**config.mk**
```make
export PLATFORM = ihp-sg13g2
export DESIGN_NAME = core_run_ctrl
export DESIGN_NICKNAME = d
export VERILOG_FILES = /design/src/rtl/run_ctrl_pkg.sv /design/src/rtl/sat_counter.sv /design/src/rtl/core_run_ctrl.sv
export SDC_FILE = /design/constraint.sdc
export NUM_CORES = 1
export LEC_CHECK = 0
export BUFFER_PORTS_ARGS = -buffer_cell sg13g2_buf_2
export CAP_MARGIN = 20
export CORE_MARGIN = 18
export CORE_UTILIZATION = 56
export DETAILED_ROUTE_END_ITERATION = 10
export GPL_ROUTABILITY_DRIVEN = 1
export PLACE_DENSITY = 0.81
export SLEW_MARGIN = 30
export SYNTH_ARGS = -nofsm -noshare
export SYNTH_HDL_FRONTEND = slang
export SYNTH_SLANG_ARGS = --single-unit
```
**constraint.sdc**
```tcl
create_clock -name clk -period 1.6 [get_ports clk]
set_clock_uncertainty 0.2 [all_clocks]
set_input_delay 0.32 -clock clk [delete_from_list [all_inputs] [get_ports clk]]
set_output_delay 0.32 -clock clk [all_outputs]
set_load 0.1 [all_outputs]
```
**src/rtl/run_ctrl_pkg.sv**
```systemverilog
// ============================================================================
//  Module   : run_ctrl_pkg
//  Purpose  : Shared state encoding and default sizing for core_run_ctrl.
//  Revision : 1.0  initial release
// ============================================================================
`default_nettype none

package run_ctrl_pkg;

   typedef enum logic [1:0] {
      IDLE = 2'd0,
      HOLD = 2'd1,
      RUN  = 2'd2,
      DONE = 2'd3
   } run_state_t;

   localparam int CW_DEF         = 16;
   localparam int RST_HOLD_DEF   = 2;
   localparam int MAX_CYCLES_DEF = 1000;

endpackage

`default_nettype wire

```
**src/rtl/sat_counter.sv**
```systemverilog
// ============================================================================
//  Module   : sat_counter
//  Purpose  : Up counter with synchronous clear that sticks at all-ones.
//  Revision : 1.0  initial release
// ============================================================================
`default_nettype none

module sat_counter #(
   parameter int W = 16
) (
   input  logic         clk,
   input  logic         clr,
   input  logic         en,
   output logic [W-1:0] q
);

   logic [W-1:0] r_q;

   always_ff @(posedge clk) begin
      if (clr) begin
         r_q <= '0;
      end else if (en && (r_q != '1)) begin
         r_q <= r_q + 1'b1;
      end
   end

   assign q = r_q;

endmodule

`default_nettype wire

```
**src/rtl/core_run_ctrl.sv**
```systemverilog
// ============================================================================
//  Module   : core_run_ctrl
//  Purpose  : Four-phase run handshake that resets, runs and times a core.
//             Optional timeout enabled by macro RUN_CTRL_TIMEOUT_EN.
//  Revision : 1.0  initial release
// ============================================================================
`default_nettype none

module core_run_ctrl
   import run_ctrl_pkg::*;
#(
   parameter int CW         = CW_DEF,
   parameter int RST_HOLD   = RST_HOLD_DEF,
   parameter int MAX_CYCLES = MAX_CYCLES_DEF
) (
   input  logic          clk,
   input  logic          reset,
   input  logic          req,
   input  logic          core_done,
   output logic          core_reset,
   output logic          busy,
   output logic          ack,
   output logic          timeout,
   output logic [CW-1:0] cycle_count
);

   localparam logic [3:0] c_hold_last = 4'(RST_HOLD - 1);

   generate
      if ((RST_HOLD < 1) || (RST_HOLD > 15)) begin : g_chk_hold
         $error("core_run_ctrl: RST_HOLD out of range");
      end
      if ((MAX_CYCLES < 1) || (MAX_CYCLES > ((2 ** CW) - 1))) begin : g_chk_max
         $error("core_run_ctrl: MAX_CYCLES out of range");
      end
   endgenerate

   run_state_t    r_state;
   run_state_t    w_next;
   logic [3:0]    r_hold;
   logic [3:0]    w_hold_next;
   logic          w_clr;
   logic          w_en;
   logic          r_core_reset;
   logic          r_busy;
   logic          r_ack;
   logic [CW-1:0] w_count;

`ifdef RUN_CTRL_TIMEOUT_EN
   localparam logic [CW-1:0] c_max_cycles = CW'(MAX_CYCLES);
   logic w_to_set;
   logic r_timeout;
`endif

   always_comb begin
      w_next      = r_state;
      w_hold_next = r_hold;
      w_clr       = 1'b0;
      w_en        = 1'b0;
`ifdef RUN_CTRL_TIMEOUT_EN
      w_to_set    = 1'b0;
`endif
      case (r_state)
         IDLE: begin
            if (req) begin
               w_next      = HOLD;
               w_hold_next = '0;
               w_clr       = 1'b1;
            end
         end
         HOLD: begin
            if (r_hold == c_hold_last) begin
               w_next = RUN;
            end else begin
               w_hold_next = r_hold + 4'd1;
            end
         end
         RUN: begin
            // done wins over a coincident timeout and freezes the count
            if (core_done) begin
               w_next = DONE;
            end
`ifdef RUN_CTRL_TIMEOUT_EN
            else if (w_count == c_max_cycles) begin
               w_next   = DONE;
               w_to_set = 1'b1;
            end
`endif
            else begin
               w_en = 1'b1;
            end
         end
         DONE: begin
            if (!req) begin
               w_next = IDLE;
            end
         end
         default: begin
            w_next = IDLE;
         end
      endcase
   end

   // Outputs are registered from the next state so they line up with r_state
   always_ff @(posedge clk) begin
      if (reset) begin
         r_state      <= IDLE;
         r_hold       <= '0;
         r_core_reset <= 1'b1;
         r_busy       <= 1'b0;
         r_ack        <= 1'b0;
      end else begin
         r_state      <= w_next;
         r_hold       <= w_hold_next;
         r_core_reset <= (w_next != RUN);
         r_busy       <= (w_next == HOLD) || (w_next == RUN);
         r_ack        <= (w_next == DONE);
      end
   end

`ifdef RUN_CTRL_TIMEOUT_EN
   always_ff @(posedge clk) begin
      if (reset || w_clr) begin
         r_timeout <= 1'b0;
      end else if (w_to_set) begin
         r_timeout <= 1'b1;
      end
   end

   assign timeout = r_timeout;
`else
   assign timeout = 1'b0;
`endif

   sat_counter #(
      .W (CW)
   ) u_cycle_cnt (
      .clk (clk),
      .clr (reset | w_clr),
      .en  (w_en),
      .q   (w_count)
   );

   assign core_reset  = r_core_reset;
   assign busy        = r_busy;
   assign ack         = r_ack;
   assign cycle_count = w_count;

endmodule

`default_nettype wire

```
Word level (Yosys, flattened, before mapping)
Cells that the tools add are included.
W data, S select, Z words.
- flip-flop bits (word level): 25
- word-level logic and storage cells: 37
- output and inout port bits: 20
- eq/ne operators: 11
- add/subtract/negate cells: 2
- reductions and logical operators: 5
- bitwise logic cells: 1
- mux-type cells: 12
- operator list (cell ; count):
    $add A16 B1 Y16 const B ; 1
    $ne A16 B16 Y1 const B ; 1
    $eq A2 B2 Y1 const B ; 4
    $mux W2 ; 4
    $mux W4 ; 2
    $pmux W2 S4 ; 1
    $pmux W4 S2 ; 1
    $ne A2 B2 Y1 const B ; 3
    $add A4 B1 Y4 const B ; 1
    $eq A2 B1 Y1 const B ; 2
    $eq A4 B1 Y1 const B ; 1
    $mux W1 ; 4
    $reduce_and A3 Y1 ; 1
    $logic_not A2 Y1 ; 1
    $reduce_bool A2 Y1 ; 1
    $logic_and A1 B1 Y1 ; 1
    $logic_or A1 B1 Y1 ; 1
    $or A1 B1 Y1 ; 1

Logic depth before layout (Yosys ltp)
Gate-level depths: netlist (run 1).
- depth in word-level cells: 5
- mapped depth: 6
- gate-level depth less buffers: 4

Modules after synthesis
Synthesis (run 1) repeated with hierarchy kept, for this count alone.
- cell total of the unflattened synthesis: 148
- area total of the unflattened synthesis: 2413.2 um2
- by module, submodules not included (module ; cells each ; instances ; sequential area each (um2) ; area each (um2)):
    sat_counter ; 96 ; 1 ; 783.8 ; 1571.3
    core_run_ctrl ; 52 ; 1 ; 440.9 ; 841.9

Least setup slack after synthesis (run 1)
No wires, ideal clock.
- path kind: flip-flop to flip-flop
- start: reg u_cycle_cnt.r_q[0] (netlist: u_cycle_cnt.q[0])
- end: reg u_cycle_cnt.r_q[10] (netlist: u_cycle_cnt.q[10])
- cell stages (with the launch flop): 6
- period minus slack after synthesis: 1.723 ns
- slack: -0.123 ns
- setup time: 0.122 ns
- arrival time: 1.401 ns
- required time: 1.278 ns
- path through: dfrbpq_1 -> nand4_1 -> or3_1 -> buf_4 -> nor4_1 -> mux2_1
- longest elaborated chain between the ends: 2
- elaborated cells between the ends (all ways): 3
- those cells by class: add/sub (1); eq/ne (1); reduce/logical (1)
- ends and longest elaborated chain (item ; RTL line ; source):
    start, declared ; sat_counter.sv:17 ; logic [W-1:0] r_q;
    start signal, assigned ; sat_counter.sv:23 ; r_q <= r_q + 1'b1;
    branches (longest 2 deep; another with $add A16 B1 Y16) ; -- ;
Several ways; the timed one is not identified.
A chain may end at the register's enable or synchronous reset.

Worst setup path after layout (run 1)
- start: reg u_cycle_cnt.r_q[0] (netlist: u_cycle_cnt.q[0])
- end: reg u_cycle_cnt.r_q[9] (netlist: u_cycle_cnt.q[9])
The elaborated chain is that of the path after synthesis.

==> results of run 1 <==
==> cells in the mapped netlist, types with 2 or more instances <==
cell / instances
nor4_1: 3
dfrbpq_1: 25
and2_1: 8
buf_4: 2
inv_1: 11
a21oi_1: 22
buf_1: 4
nand2b_1: 3
nor3_1: 14
nor2_1: 11
a221oi_1: 3
a21o_1: 3
nand4_1: 5
a22oi_1: 2
mux2_1: 4
o21ai_1: 7
nor2b_1: 3
or3_1: 2
nand3_1: 4
nand2_1: 7
==> worst max-delay path: cells and delay by family, from the launching register on <==
kind / cells / cell delay, ns
flops: 1 / 0.23
mux: 1 / 0.21
simple gates: 3 / 0.67
==> sequential cells by signal, summed over array words and instances, names as in the netlist <==
register and cells:
r_hold 4, core_reset 1, busy 1, ack 1, r_state 2, u_cycle_cnt.q 16
==> layout make-up <==
class | count | share of cell area (%)
clock buffer | 5 | 1.54
clock inverter | 3 | 0.555
inverter | 11 | 2.03
multi-input combinational | 111 | 37.9
sequential | 25 | 42.4
tie | 26 | 6.41
timing repair buffer | 32 | 9.25
==> layer usage <==
metal | share of wire [%] | up-vias | track usage (%)
Metal4 | 1.7 | 0 | 0
Metal1 | - | 657 | -
Metal2 | 56 | 522 | 15.9
Metal5 | 0 | - | 0
Metal3 | 43 | 18 | 9.28
==> worst max-delay path by stage <==
stage,slack (ns),end,start
3_5_place_dp,0.16,u_cycle_cnt.q[9],core_done
3_3_place_gp,0.21,u_cycle_cnt.q[8],core_done
6_report,0.18,u_cycle_cnt.q[9],u_cycle_cnt.q[0]
4_1_cts,0.18,u_cycle_cnt.q[9],u_cycle_cnt.q[0]
5_1_grt,0.07,u_cycle_cnt.q[11],u_cycle_cnt.q[0]
2_1_floorplan,0.03,u_cycle_cnt.q[8],u_cycle_cnt.q[12]
==> power groups by stage <==
| stage | logic [mW] | registers (mW) | clock network (mW) |
|---|---|---|---|
| after floorplan | 0.0517 | 0.880 | 0 |
| after global placement | 0.0766 | 0.868 | 0 |
| after detailed placement | 0.0782 | 0.869 | 0 |
| after CTS | 0.0784 | 0.850 | 0.207 |
| after global routing | 0.0888 | 0.848 | 0.237 |
| final | 0.0803 | 0.851 | 0.198 |
==> cells by family after synthesis <==
family / after synthesis / share of synthesized area (%)
other: 2 / 0.585
AO/OA/AOI/OAI: 37 / 14.8
AND/OR/NAND/NOR: 70 / 27.2
flip-flops: 25 / 49.4
buffers and inverters: 18 / 5.12
multiplexers: 4 / 2.93
==> through the flow <==
stage | utilization [%] | worst slack, ns | cell area [um^2]
finish | 69.1 | 0.184 | 2940
CTS | 69.1 | 0.184 | 2940
floorplan | - | 0.0250 | 2680
global placement | 67.7 | 0.208 | 2880
global route | 69.1 | 0.0732 | 2940
detailed placement | 67.7 | 0.164 | 2880
==> results.json, run 1 <==
{
  "status": "finished clean",
  "layout_common_cells": "27 x buf_2, 25 x tiehi, 22 x a21oi_1",
  "cts_num_sinks": 25,
  "yosysWarnings": 1,
  "synth_top_area_share_pct": 49.4,
  "worstPathMaxFanout": 8,
  "fin_setup_tns_ns": 0,
  "final_nets": 216,
  "vdd_drop_max_uv": 2960,
  "slowest_delay_ns": 0.26,
  "design.portCount": 24,
  "slew_headroom_pct": 87.3,
  "hold_violations": 0,
  "coreArea_um2": 4260,
  "vias_per_cell": 5.62,
  "maxCapViolCount": 0,
  "power_frac_clock_pct": 17.5,
  "holdCritStartpoint": "u_cycle_cnt.q[3]",
  "cts_resized": 0,
  "grt_pass1_vias": 1194,
  "min_path_cells": 2,
  "register_area_um2": 1250,
  "cp_cell_sequence": "nand4_1 > or3_1 > nor4_1 > mux2_1",
  "setup_viol": 0,
  "clk_pin_slew_ns": 0.07,
  "htreeDepth": 2,
  "dp_hpwl_um": 3380,
  "period_needed_ns": 1.42,
  "first_pass_iters": 4,
  "nFillCells": 210,
  "die_area_um2": 10500,
  "cts_tree": "built",
  "routed-wl-metal3_um": 1800,
  "rsz0062_at_grt": "false",
  "slew_violations": 0,
  "cts_setup_buffers": 0,
  "hold_path_end": "u_cycle_cnt.q[3]",
  "synth_top_cells_by_area": "dfrbpq_1 49%, a21oi_1 8.0%, nor3_1 5.1%, nor2_1 3.2%, and2_1 2.9%",
  "fmaxAchievable_mhz": 706,
  "critPathCaptureType": "flop",
  "reg2reg_depth": 4,
  "routabilityCongestion": 0.485,
  "tightest_slew_ns": 0.319,
  "io_buffers": 22,
  "slowest_stage": "or3_1",
  "postCtsHoldBufs": 0,
  "drt_wl_total_um": 4230,
  "r2r_start": "u_cycle_cnt.q[0]",
  "antenna_found_initial": 0,
  "p_sw_uw": 192,
  "drt_iter0_markers": 80,
  "stdcell_count": 213,
  "combPwrFrac_pct": 7.1,
  "synth_area_um2": 2480,
  "syn_inst": 156,
  "cp.arrival_ns": 1.31,
  "critPathKind": "reg -> reg",
  "wl_metal4_um": 70,
  "rr_endpoint": "u_cycle_cnt.q[9]",
  "fanout_violations": 0,
  "grt_max_degree": 9,
  "yosysTopAreaCell": "dfrbpq_1",
  "vias": 1197,
  "seqPwrFrac_pct": 75.4,
  "placedCellCount": 205,
  "area_growth_pct": 18.7,
  "ff2ff_setup_slack_ns": 0.18,
  "clk_latency_ns": 0.20,
  "wire_per_inst_um": 19.9,
  "die_x_um": 103,
  "startpoint_type": "flop",
  "overflow": 0,
  "period_share_pct": 88.5,
  "n_antenna_cell": 0,
  "p_per_area_nw_per_um2": 384,
  "ys.flop_type": "dfrbpq_1",
  "die_height_um": 103,
  "taps": 0,
  "grtUsageTotal_pct": 6.07,
  "drive_above_1_share_pct": 20.7,
  "grt_pass1_wl_um": 7160,
  "layout_commonest_cell": "buf_2",
  "cts_made_buffers": 5,
  "whs_ns": 0.112,
  "initial_core_util_pct": 58.3,
  "min_path_type": "reg -> reg",
  "synth_seq_area_share_pct": 49.4,
  "clock-root-buffer": "buf_2",
  "synthDistinctLibCells": 33,
  "p_sw_share_pct": 17.0,
  "clock_path_buffers": 2,
  "postRouteAntennaNets": 0,
  "ys_seq_elements": 25,
  "std_cell_rows": 17,
  "internal_power_uw": 937,
  "crit_required_ns": 1.49,
  "wl_metal2_um": 2360,
  "syn_avg_cell_area_um2": 15.9,
  "multi_input_area_um2": 1110,
  "p_leak_nw": 93.3,
  "total_power_mw": 1.13,
  "drc_errors": 0
}
Power figures use the tool's default switching activity.
==> inputs of run 2 (changes only) <==
--- a/config.mk
+++ b/config.mk
@@ -8,10 +8,10 @@
 export BUFFER_PORTS_ARGS = -buffer_cell sg13g2_buf_2
 export CAP_MARGIN = 20
 export CORE_MARGIN = 18
-export CORE_UTILIZATION = 56
+export CORE_UTILIZATION = 60
 export DETAILED_ROUTE_END_ITERATION = 10
 export GPL_ROUTABILITY_DRIVEN = 1
-export PLACE_DENSITY = 0.81
+export PLACE_DENSITY = 0.86
 export SLEW_MARGIN = 30
 export SYNTH_ARGS = -nofsm -noshare
 export SYNTH_HDL_FRONTEND = slang
==> constraint.sdc (replaced) <==
create_clock -name clk -period 1.8 [get_ports clk]
set_clock_uncertainty 0.2 [all_clocks]
set_input_delay 0.36 -clock clk [delete_from_list [all_inputs] [get_ports clk]]
set_output_delay 0.36 -clock clk [all_outputs]
set_load 0.1 [all_outputs]
==> run 2 against run 1 <==
  * Count of clock-buffer cells in the layout unchanged
  * First-iteration DRC count down 6.3%
  * Worst hold slack better by 0.013 ns
  * Sequential power down 11%
  * Highest routed layer unchanged
  * Sequential share of layout area down 0.11 points
  * Wire length down 1.5%
  * Critical path type unchanged
==> results.json, run 2 (synthesized netlist as in run 1, its figures left out) <==
{
  "cp.arrival_ns": 1.44,
  "drc_errors": 0,
  "ff2ff_setup_slack_ns": 0.27,
  "setup_viol": 0,
  "drive_above_1_share_pct": 15.2,
  "worst-path-stages": 4,
  "antenna_found_initial": 0,
  "n_antenna_cell": 0,
  "io_buffers": 22,
  "initial_core_util_pct": 64.2,
  "rsz0062_at_grt": "false",
  "fanout_violations": 0,
  "cp_cell_sequence": "nand4_1 > or3_1 > nor4_1 > mux2_1",
  "worstPathBufferInverterCount": 0,
  "dp_hpwl_um": 3120,
  "critPathCaptureType": "flop",
  "die_area_um2": 10100,
  "vias": 1205,
  "startpoint_type": "flop",
  "p_per_area_nw_per_um2": 348,
  "crit_path_start": "u_cycle_cnt.q[0]",
  "status": "finished clean",
  "grtUsageTotal_pct": 6.18,
  "postCtsHoldBufs": 0,
  "coreArea_um2": 3860,
  "wl_metal2_um": 2150,
  "vias_per_cell": 5.74,
  "p_leak_nw": 73.1,
  "layout_commonest_cell": "buf_2",
  "cpLargestDelayFamily": "simple AND/OR/NAND/NOR gates",
  "grt_pass1_vias": 1226,
  "fin_setup_tns_ns": 0,
  "clock-root-buffer": "buf_2",
  "crit_required_ns": 1.71,
  "period_needed_ns": 1.53,
  "wl_metal4_um": 184,
  "first_pass_iters": 4,
  "hold_violations": 0,
  "slowest_delay_ns": 0.29,
  "postRouteAntennaNets": 0,
  "clk_latency_ns": 0.21,
  "fmaxAchievable_mhz": 654,
  "drt_wl_total_um": 4170,
  "r2r_start": "u_cycle_cnt.q[0]",
  "placedCellCount": 202,
  "taps": 0,
  "std_cell_rows": 16,
  "cts_tree": "built",
  "slew_violations": 0,
  "clk_pin_slew_ns": 0.08,
  "clock_path_buffers": 2,
  "slowest_stage": "or3_1",
  "layout_common_cells": "27 x buf_2, 25 x dfrbpq_1, 25 x tiehi",
  "vdd_drop_max_uv": 2110,
  "routabilityCongestion": 0.496,
  "min_path_type": "reg -> reg",
  "worstPathMaxFanout": 8,
  "reg2reg_depth": 4,
  "overflow": 0,
  "critPathKind": "reg -> reg",
  "stdcell_count": 210,
  "final_nets": 213,
  "period_share_pct": 85.0,
  "cts_resized": 0,
  "rr_endpoint": "u_cycle_cnt.q[10]",
  "drt_iter0_markers": 75,
  "largest_reg_flops": 16,
  "grt_max_degree": 9,
  "cts_num_sinks": 25,
  "design.portCount": 24,
  "crit_path_end": "u_cycle_cnt.q[10]",
  "htreeDepth": 2,
  "routed-wl-metal3_um": 1840,
  "cts_setup_buffers": 0,
  "area_growth_pct": 16.9,
  "cts_made_buffers": 5,
  "tightest_slew_ns": 0.397,
  "grt_pass1_wl_um": 6730,
  "die_height_um": 100,
  "maxCapViolCount": 0,
  "slew_headroom_pct": 84.1,
  "wire_per_inst_um": 19.9,
  "die_x_um": 100
}
-- run 2: stage by stage --
step	worst slack, ns	power (mW)	hold slack, ns	utilization (%)	instance area [um^2]
detailed placement	0.308	0.840	0.105	73.5	2840
global route	0.157	1.04	0.145	75.1	2900
finish	0.271	1.01	0.125	75.1	2900
global placement	0.377	0.839	0.0969	73.5	2840
floorplan	0.0772	0.827	0.100	-	2650
CTS	0.283	1.01	0.126	75.1	2900
-- run 2: layout make-up --
cell class	instances	area, um^2
Sequential cell	25	1220
Multi-Input combinational cell	111	1110
Fill cell	171	962
Timing Repair Buffer	29	250
Tie cell	26	189
Inverter	11	59.9
Clock buffer	5	45.4
Clock inverter	3	16.3
-- run 2: where the power goes --
part / switching, mW / internal (mW) / total, mW
Clock: 0.122 / 0.0611 / 0.183
Sequential: 0.00356 / 0.751 / 0.754
Combinational: 0.0515 / 0.0196 / 0.0711
Total: 0.177 / 0.831 / 1.01
-- run 2: worst min-delay path: stages, from the launching register on --
cell and delay [ns]:
dfrbpq_1 0.21, a21oi_1 0.06, nor3_1 0.04
-- run 2: worst min path at each step --
| stage | startpoint | end | slack (ns) | depth (start not counted) |
|---|---|---|---|---|
| after floorplan | r_hold[2] | r_hold[2] | 0.10 | 2 |
| final | u_cycle_cnt.q[3] | u_cycle_cnt.q[3] | 0.13 | 2 |
| after global routing | u_cycle_cnt.q[3] | u_cycle_cnt.q[3] | 0.14 | 2 |
| after CTS | u_cycle_cnt.q[3] | u_cycle_cnt.q[3] | 0.13 | 2 |
| after global placement | u_cycle_cnt.q[3] | u_cycle_cnt.q[3] | 0.1 | 2 |
| after detailed placement | u_cycle_cnt.q[3] | u_cycle_cnt.q[3] | 0.10 | 2 |
-- run 2: metal layers --
metal | track usage (%) | part of all wire [%] | vias up
Metal4 | 0.199 | 4.4 | 0
Metal2 | 15.6 | 51 | 514
Metal1 | - | - | 648
Metal5 | 0 | 0 | -
Metal3 | 9.68 | 44 | 43
==> inputs of run 3 (changes only) <==
--- a/config.mk
+++ b/config.mk
@@ -8,10 +8,10 @@
 export BUFFER_PORTS_ARGS = -buffer_cell sg13g2_buf_2
 export CAP_MARGIN = 20
 export CORE_MARGIN = 18
-export CORE_UTILIZATION = 60
+export CORE_UTILIZATION = 50
 export DETAILED_ROUTE_END_ITERATION = 10
 export GPL_ROUTABILITY_DRIVEN = 1
-export PLACE_DENSITY = 0.86
+export PLACE_DENSITY = 0.76
 export SLEW_MARGIN = 30
 export SYNTH_ARGS = -nofsm -noshare
 export SYNTH_HDL_FRONTEND = slang
==> constraint.sdc (replaced) <==
create_clock -name clk -period 1.4 [get_ports clk]
set_clock_uncertainty 0.2 [all_clocks]
set_input_delay 0.28 -clock clk [delete_from_list [all_inputs] [get_ports clk]]
set_output_delay 0.28 -clock clk [all_outputs]
set_load 0.1 [all_outputs]
==> run 3 against run 2 <==
  * Cell area is 5.0% higher
  * Cell count up 3.3%
  * Combinational power is 30% higher
  * Global-route usage fell by 0.20 points
  * Critical path type unchanged
  * Largest power group unchanged
==> results.json, run 3 (synthesized netlist as in run 1, its figures left out) <==
{
  "cts_made_buffers": 5,
  "io_buffers": 22,
  "postCtsHoldBufs": 0,
  "vias": 1197,
  "die_x_um": 106,
  "rsz0062_at_grt": "false",
  "initial_core_util_pct": 52.0,
  "p_per_area_nw_per_um2": 449,
  "clk_latency_ns": 0.20,
  "overflow": 0,
  "slew_violations": 0,
  "total_power_mw": 1.37,
  "clk_pin_slew_ns": 0.05,
  "period_share_pct": 94.2,
  "grt_max_degree": 9,
  "fin_setup_tns_ns": 0,
  "p_leak_nw": 117,
  "final_nets": 220,
  "design.portCount": 24,
  "fanout_violations": 0,
  "tightest_slew_ns": 0.251,
  "routabilityCongestion": 0.480,
  "die_area_um2": 11300,
  "wire_per_inst_um": 20.6,
  "cts_tree": "built",
  "critPathKind": "reg -> reg",
  "area_growth_pct": 22.8,
  "vdd_drop_max_uv": 6240,
  "min_path_type": "reg -> reg",
  "drt_iter0_markers": 70,
  "fmaxAchievable_mhz": 758,
  "maxCapViolCount": 0,
  "drive_above_1_share_pct": 25.3,
  "slew_headroom_pct": 90.0,
  "htreeDepth": 2,
  "status": "finished clean",
  "wl_metal2_um": 2530,
  "period_needed_ns": 1.32,
  "postRouteAntennaNets": 0,
  "startpoint_type": "flop",
  "worstPathMaxFanout": 8,
  "grt_pass1_wl_um": 7450,
  "std_cell_rows": 18,
  "largest_reg_flops": 16,
  "grtUsageTotal_pct": 5.97,
  "cts_num_sinks": 25,
  "wl_metal4_um": 82,
  "layout_common_cells": "25 x tiehi, 24 x buf_2, 22 x a21oi_1",
  "hold_violations": 0,
  "drc_errors": 0,
  "taps": 0,
  "clock_path_buffers": 2,
  "antenna_found_initial": 0,
  "first_pass_iters": 4,
  "grt_pass1_vias": 1247,
  "dp_hpwl_um": 3470,
  "cp.arrival_ns": 1.17,
  "drt_wl_total_um": 4480,
  "n_antenna_cell": 0,
  "setup_viol": 0,
  "clock-root-buffer": "buf_4",
  "crit_required_ns": 1.26,
  "critPathCaptureType": "flop",
  "routed-wl-metal3_um": 1870,
  "vias_per_cell": 5.52,
  "die_height_um": 106,
  "layout_commonest_cell": "tiehi",
  "coreArea_um2": 4770
}
-- run 3: changes by cell type in the layout (fill, tap and decap cells not counted) --
cell      delta
buf_1        +5
buf_2        -3
buf_4        +5
dfrbpq_1    -16
dfrbpq_2    +16
nor2_1       -1
nor2_2       +1
nor3_1       -1
nor3_2       +1
nor4_1       -2
nor4_2       +2
or3_1        -1
or3_2        +1
-- run 3: where the power goes --
part	switching [mW]	internal [mW]
logic	0.0666	0.0257
clock network	0.156	0.138
registers	0.00460	0.976
-- run 3: worst max-delay path, cell delays in order (launching register included) --
cell	delay (ns)
dfrbpq_2	0.21
nand4_1	0.14
or3_2	0.28
or4_1	0.23
a221oi_1	0.13
-- run 3: layout make-up --
class                      instances  area (um^2)
fill                             266         1720
sequential                        25         1250
multi-input combinational        111         1150
timing repair buffer              36          305
tie                               26          189
clock buffer                       5         72.6
inverter                          11         59.9
clock inverter                     3         16.3
-- run 3: per-layer routing --
layer,vias up,GRT usage (%),share of wire [%]
Metal1,666,-,-
Metal2,517,15.6,56
Metal3,14,9.06,42
Metal4,0,0,1.8
Metal5,-,0,0
-- run 3: worst paths after layout --
| check | cells after the start | start | slack [ns] | end |
|---|---|---|---|---|
| max | 4 | u_cycle_cnt.q[1] | 0.08 | u_cycle_cnt.q[11] |
| min | 1 | u_cycle_cnt.q[2] | 0.10 | u_cycle_cnt.q[2] |
| max reg2reg | 4 | u_cycle_cnt.q[1] | 0.08 | u_cycle_cnt.q[11] |
| min reg2reg | 1 | u_cycle_cnt.q[2] | 0.10 | u_cycle_cnt.q[2] |
-- run 3: repair_timing --
item,4_1_cts,5_1_grt
setup endpoints to repair,0,6
setup buffers,0,4
gates resized for setup,0,2
-- run 3: through the flow --
step,hold WS [ns],std cells,worst slack (ns),instance area [um^2],utilization [%]
floorplan,0.100,180,-0.107,2710,-
global placement,0.0865,205,0.108,2920,61.2
detailed placement,0.0909,205,0.0670,2920,61.2
CTS,0.104,213,0.0725,3010,63.1
global route,0.134,217,0.00579,3040,63.9
finish,0.104,217,0.0813,3040,63.9
